**config.mk**
```make
export PLATFORM = asap7
export DESIGN_NAME = alu_arbiter
export DESIGN_NICKNAME = d
export VERILOG_FILES = /design/src/rtl/alu_arbiter.sv
export SDC_FILE = /design/constraint.sdc
export NUM_CORES = 1
export LEC_CHECK = 0
export BUFFER_PORTS_ARGS = -buffer_cell BUFx3_ASAP7_75t_R
export CAP_MARGIN = 20
export CORE_MARGIN = 1.5
export CORE_UTILIZATION = 45
export CORNER = TC
export DETAILED_ROUTE_END_ITERATION = 8
export GPL_ROUTABILITY_DRIVEN = 0
export GPL_TIMING_DRIVEN = 0
export PLACE_DENSITY_LB_ADDON = 0.2
export SLEW_MARGIN = 10
export SYNTH_ARGS = -nofsm -noshare
export SYNTH_HDL_FRONTEND = slang
export SYNTH_SLANG_ARGS = --single-unit
```
**constraint.sdc**
```tcl
# times in ps, capacitances in fF
create_clock -name clk -period 260 [get_ports clk]
set_input_delay 39 -clock clk [delete_from_list [all_inputs] [get_ports clk]]
set_output_delay 39 -clock clk [all_outputs]
set_load 5 [all_outputs]
```
**src/rtl/alu_arbiter.sv**
```systemverilog
// Two-port sequencer for the shared EX-stage ALU: accepts one request at a time,
// drives the external ALU for one cycle, and returns the captured result to the granted port.
module alu_arbiter #(
    parameter int RR_EN = 1
) (
    input  logic        clk,
    input  logic        reset,

    input  logic        req_valid0,
    output logic        req_ready0,
    input  logic [31:0] req_a0,
    input  logic [31:0] req_b0,
    input  logic [2:0]  req_op0,
    input  logic [4:0]  req_shift0,

    input  logic        req_valid1,
    output logic        req_ready1,
    input  logic [31:0] req_a1,
    input  logic [31:0] req_b1,
    input  logic [2:0]  req_op1,
    input  logic [4:0]  req_shift1,

    output logic        resp_valid0,
    input  logic        resp_ready0,
    output logic        resp_valid1,
    input  logic        resp_ready1,
    output logic [31:0] resp_data,
    output logic        resp_zero,

    output logic [31:0] alu_a,
    output logic [31:0] alu_b,
    output logic [2:0]  alu_op,
    output logic [4:0]  alu_shift,
    input  logic [31:0] alu_out,
    input  logic        alu_zero,

    output logic        busy,
    output logic [15:0] op_count
);

    typedef enum logic [1:0] {
        IDLE  = 2'd0,
        ISSUE = 2'd1,
        RESP  = 2'd2
    } state_t;

    state_t      state_q, state_d;
    logic        gnt_q, gnt_d;
    logic        last_q, last_d;
    logic [31:0] a_q, a_d;
    logic [31:0] b_q, b_d;
    logic [2:0]  op_q, op_d;
    logic [4:0]  shift_q, shift_d;
    logic [31:0] resp_data_q, resp_data_d;
    logic        resp_zero_q, resp_zero_d;
    logic [15:0] op_count_q, op_count_d;

    logic        win;
    logic        resp_ready_gnt;

    // A lone requester always wins; on a tie, round-robin favours the port not served last.
    always_comb begin
        win = req_valid1;
        if (req_valid0 && req_valid1) begin
            win = (RR_EN != 0) ? ~last_q : 1'b0;
        end
    end

    assign resp_ready_gnt = gnt_q ? resp_ready1 : resp_ready0;

    always_comb begin
        state_d     = state_q;
        gnt_d       = gnt_q;
        last_d      = last_q;
        a_d         = a_q;
        b_d         = b_q;
        op_d        = op_q;
        shift_d     = shift_q;
        resp_data_d = resp_data_q;
        resp_zero_d = resp_zero_q;
        op_count_d  = op_count_q;

        unique case (state_q)
            IDLE: begin
                if (req_valid0 || req_valid1) begin
                    gnt_d   = win;
                    last_d  = win;
                    a_d     = win ? req_a1     : req_a0;
                    b_d     = win ? req_b1     : req_b0;
                    op_d    = win ? req_op1    : req_op0;
                    shift_d = win ? req_shift1 : req_shift0;
                    state_d = ISSUE;
                end
            end
            ISSUE: begin
                resp_data_d = alu_out;
                resp_zero_d = alu_zero;
                state_d     = RESP;
            end
            RESP: begin
                if (resp_ready_gnt) begin
                    op_count_d = op_count_q + 16'd1;
                    state_d    = IDLE;
                end
            end
            default: begin
                state_d = IDLE;
            end
        endcase
    end

    always_ff @(posedge clk) begin
        if (!reset) begin
            state_q     <= IDLE;
            gnt_q       <= 1'b0;
            last_q      <= 1'b1;
            a_q         <= '0;
            b_q         <= '0;
            op_q        <= '0;
            shift_q     <= '0;
            resp_data_q <= '0;
            resp_zero_q <= 1'b0;
            op_count_q  <= '0;
        end else begin
            state_q     <= state_d;
            gnt_q       <= gnt_d;
            last_q      <= last_d;
            a_q         <= a_d;
            b_q         <= b_d;
            op_q        <= op_d;
            shift_q     <= shift_d;
            resp_data_q <= resp_data_d;
            resp_zero_q <= resp_zero_d;
            op_count_q  <= op_count_d;
        end
    end

    // Handshake and status outputs depend on registered state only.
    assign req_ready0  = (state_q == IDLE);
    assign req_ready1  = (state_q == IDLE);
    assign resp_valid0 = (state_q == RESP) && !gnt_q;
    assign resp_valid1 = (state_q == RESP) &&  gnt_q;
    assign busy        = (state_q != IDLE);
    assign resp_data   = resp_data_q;
    assign resp_zero   = resp_zero_q;
    assign op_count    = op_count_q;

    assign alu_a     = (state_q == ISSUE) ? a_q     : '0;
    assign alu_b     = (state_q == ISSUE) ? b_q     : '0;
    assign alu_op    = (state_q == ISSUE) ? op_q    : '0;
    assign alu_shift = (state_q == ISSUE) ? shift_q : '0;

endmodule

```
Word-level counts from Yosys, hierarchy flattened
Cells that the tools add are included.
{"block": "op_classes", "bitwise": 1, "reduce_logical": 10, "add_sub_neg": 1, "n_eq_ne": 4, "muxes": 13}
{"operator": "2-to-1 mux 32 bit", "count": 4}
{"operator": "adder 16 x 1 -> 16 bit, second input constant", "count": 1}
{"operator": "2-to-1 mux 5 bit", "count": 2}
{"operator": "2-to-1 mux 3 bit", "count": 2}
{"operator": "one-hot mux 2 bit (3 select lines)", "count": 1}
{"operator": "AND reduction 2 bit", "count": 3}
{"operator": "2-to-1 mux 2 bit", "count": 2}
{"operator": "logical AND 1 bit", "count": 3}
{"operator": "equality test 2 x 1 -> 1 bit, second input constant", "count": 1}
{"operator": "equality test 2 bit, second input constant", "count": 1}
{"operator": "logical NOT 2 bit", "count": 1}
{"operator": "2-to-1 mux 1 bit", "count": 2}
{"operator": "!= test 2 x 1 -> 1 bit, second input constant", "count": 1}
{"operator": "!= test 2 bit, second input constant", "count": 1}
{"operator": "nonzero test 2 bit", "count": 1}
{"operator": "logical NOT 1 bit", "count": 1}
{"operator": "logical OR 1 bit", "count": 1}
{"operator": "NOT 1 bit", "count": 1}
{"block": "word_totals", "elab_cells": 39, "ff_bits": 125, "out_inout_bits": 126, "input_bits": 183}

Longest topological paths before layout
{"block": "logic_depth", "depth_word": 3, "ltp_mapped": 7, "ltp_nobuf": 5}

Worst setup path after synthesis
Ideal clock, no wire load.
{"block": "synth_path", "path_kind": "reg-to-output", "startpoint": "register state_q[1]", "endpoint": "output port alu_a[0]", "required_ps": 221.0, "t_arrival_ps": 213.2, "path_slack_ps": 7.8, "stages_incl_launch_ff": 6, "path_cell_list": "DFFHQNx1 -> INVx2 -> OR2x2 -> BUFx2 -> BUFx2 -> NOR2x1"}
{"block": "synth_via", "elab_chain_cells": 2}
{"element": "start: declaration", "line": "47", "text": "state_t state_q, state_d;"}
{"element": "start signal: assignment", "line": "125", "text": "state_q <= state_d;"}
{"element": "equality test 2 x 1 -> 1 bit", "line": "148", "text": "assign alu_a = (state_q == ISSUE) ? a_q : '0;"}
{"element": "2-to-1 mux 32 bit", "line": "148"}
{"element": "end: declaration", "line": "30", "text": "output logic [31:0] alu_a,"}
Every way passes these cells.

Final worst setup path
{"block": "layout_path", "startpoint": "register state_q[1]", "endpoint": "output port alu_b[20]"}
{"block": "layout_via", "elab_chain_cells": 2}
{"element": "equality test 2 x 1 -> 1 bit", "line": "149", "text": "assign alu_b = (state_q == ISSUE) ? b_q : '0;"}
{"element": "2-to-1 mux 32 bit", "line": "149"}
{"element": "end: declaration", "line": "31", "text": "output logic [31:0] alu_b,"}
Every way passes these cells.

==> metrics.md <==
| Metric | Value |
|---|---|
| Final nets | `1325` |
| Max-slew violations | `0` |
| ANT nets after route | `0` |
| Cell accounting for the most synthesized area | `DFFHQNx1` |
| PwrDens | `13700 nW/µm²` |
| Slew Limit Headroom | `0.685` |
| Die span in x | `17.3 µm` |
| DR iter-0 viols | `155` |
| Worst Setup Start Kind | `register` |
| Overflow after GRT | `0` |
| Largest delay share family, worst path | `buffers and inverters` |
| Synth top area cells | `DFFHQNx1, OA211x2, AND2x2` |
| Crit-path max FO | `7` |
| CTS clock-pin slew for the worst setup and hold paths | `15 ps` |
| FF+latch count, synth | `125` |
| Site row count | `52` |
| Number of top-level pins | `309` |
| Die ar. | `298 µm²` |
| First-pass GRT wire length | `4.00 mm` |
| Flop2flop setup slack | `-14 ps` |
| WS Path Type | `register to primary output` |
| Final worst setup slack | `-45.0 ps` |
| Post-Syn Nets | `924` |
| Cell variety after synth | `23` |
| Hold Worst Slack | `4.74 ps` |
| CTS Buffer Depth | `2` |
| CP peak stage delay | `61 ps` |
| Routed Wire Length | `2.81 mm` |
| Worst Hold Class | `input port to register` |
| I/O Buffers | `307` |
| Final worst-path cycle share | `1.17` |
| Fillers | `1029` |
| Setup Skew | `5.41 ps` |
| CP required | `221 ps` |
| Final Hold Violating Endpoints | `0` |
| Violated checks | `negative setup slack` |
| Die Y | `17.3 µm` |
| Vias in the first global route | `7359` |
| Cells after Synth | `741` |
| Crit end category | `primary output` |
| FMAX | `3280 MHz` |
| Buffers & Inverters on Critical Path | `3` |
| Area grow syn2layout | `54.5%` |
| TritonCTS clock tree | `built` |
| RSZ-0062 raised after global routing | `true` |
| Ant diodes | `0` |
| Yosys top cell area share | `0.398` |
| Worst path cell trace | `INVx3 > OR2x6 > BUFx12f > NOR2x2 > BUFx6f` |
| Detailed Place HPWL | `2.06 mm` |
| Register area share after synthesis | `0.398` |
| Share of layout cells above drive strength 1 | `0.616` |
| DR vias/cell | `6.58` |
| Netlist Area Pre-Place | `91.6 µm²` |
| Worst vdd ir | `5.61 mV` |
| Avg WL per Cell | `2.23 µm` |
| Total Routing Usage GR | `0.105` |
| Later-pin clock latency in the skew report | `84 ps` |
| Status | `finished with violations` |
| Fin area | `141 µm²` |
| Power after layout | `1.94 mW` |
| Avg Inst Size Synth | `0.124 µm²` |
| Ys Warns | `1` |
| Initial Util | `0.459` |
| DRT Pass-1 Iters | `4` |
| Vias | `8282` |
| Drt drc | `0` |
| Clock Sinks | `125` |
| CP max stage cell | `DFFHQNx1` |
| Max-cap violations | `0` |
| CTS buffer count | `17` |
| Clock root cell | `BUFx4` |
| DP Area | `121 µm²` |
| Static Leak | `151 nW` |
| H-tree Lvls | `4` |
| Clock period minus worst slack | `305 ps` |
| Largest net degree at the start of global routing | `17` |
| Final Setup Violations | `150` |
| Critical path arrival | `266 ps` |
| Actual slew at the worst max-slew pin | `101 ps` |
| Core box area | `199 µm²` |
-- path summary, 6_finish.rpt --
| check | start | endpoint | cells past startpoint |
|---|---|---|---|
| hold / removal | req_b0[25] | b_q[25] | 3 |
| hold reg to reg | op_count[15] | op_count[15] | 2 |
| setup / recovery | state_q[1] | alu_b[20] | 5 |
| setup reg to reg | state_q[1] | a_q[4] | 8 |
-- layout by cell type, fill, tap and decap left out, drive strengths merged --
cell type and n:
AND2 83, AND3 10, AO21 74, BUF 465, DFFHQN 125, INV 64, NAND2 77, NOR2 73
OA21 3, OA211 106, OAI21 11, OAI22 1, OR2 5, OR3 41, OR4 6, OR5 5
XNOR2 6
-- cell usage after synthesis --
master / instances
AND2x4: 2
INVx2: 2
OA211x2: 106
AND2x2: 81
XNOR2x1: 4
XNOR2x2: 2
OR5x1: 5
NOR2x1: 73
OR3x1: 40
OAI22x1: 1
INVx1: 52
NAND2x1: 77
BUFx3: 9
OR3x2: 1
OR4x1: 6
OA21x2: 3
OAI21x1: 10
AND3x2: 2
AND3x1: 8
AO21x1: 74
DFFHQNx1: 125
BUFx2: 55
OR2x2: 3
-- worst reg2reg max path: stages (launching register included) --
cell	delay (ps)
DFFHQNx1	61
BUFx3	24
AND2x4	24
BUFx6f	21
OAI21x1	30
BUFx3	34
BUFx6f	23
NAND2x1	17
OA211x2	27
-- per-stage QoR --
step | TNS (ps) | setup slack [ps] | util | std cells
global placement | -2016 | -30.3 | 0.609 | 1152
floorplan | 0 | 7.78 | - | 741
CTS | -3553 | -52.0 | 0.655 | 1193
global route | -4886 | -56.8 | 0.709 | 1259
detailed placement | -2056 | -31.2 | 0.609 | 1152
finish | -3606 | -45.0 | 0.709 | 1259
-- kinds of logic after synthesis --
group	count (synthesis)	synth area share
and+or+nand+nor	298	0.289
AOI/OAI and AO/OA	194	0.223
DFF	125	0.398
buffers and inverters	118	0.0785
xor gates and xnor gates	6	0.0111
-- area by class of cell --
| cell class | count | area [µm²] | share of cell area |
|---|---|---|---|
| multi-input combinational | 501 | 50.3 | 0.356 |
| sequential | 125 | 36.5 | 0.258 |
| timing repair buffer | 381 | 36.3 | 0.257 |
| buffer | 62 | 7.70 | 0.0544 |
| clock buffer | 22 | 4.32 | 0.0305 |
| tap | 104 | 3.03 | 0.0214 |
| inverter | 54 | 2.45 | 0.0173 |
| clock inverter | 10 | 0.933 | 0.00660 |
-- power by group --
group	switching [mW]	total (mW)	internal, mW
registers	0.0482	0.708	0.660
clock network	0.256	0.617	0.361
logic	0.277	0.614	0.336
total	0.581	1.94	1.36
-- state kept, by name, summed over array words and instances, names as in the netlist --
signal	count
state_q	2
op_count	16
resp_data	32
op_q	3
last_q	1
a_q	32
shift_q	5
gnt_q	1
resp_zero	1
b_q	32
-- per-layer routing --
layer / GRT usage / wire length [µm] / share of wire / up-vias
M1: - / - / - / 3293
M2: 0.228 / 1030 / 0.37 / 4230
M3: 0.181 / 1230 / 0.44 / 575
M4: 0.0597 / 367 / 0.13 / 184
M5: 0.0561 / 183 / 0.065 / 0
M6: 0 / 0 / 0 / 0
M7: 0 / 0 / 0 / -
-- repair_timing --
item | CTS | global route
endpoints found under the setup margin | 105 | 149
setup buffers | 8 | 24
hold endpoints to repair | 0 | 27
resized for setup | 75 | 142
hold buffers | 0 | 27
gates cloned | 2 | 16
pin swaps | 2 | 39
Power figures use the tool's default switching activity.
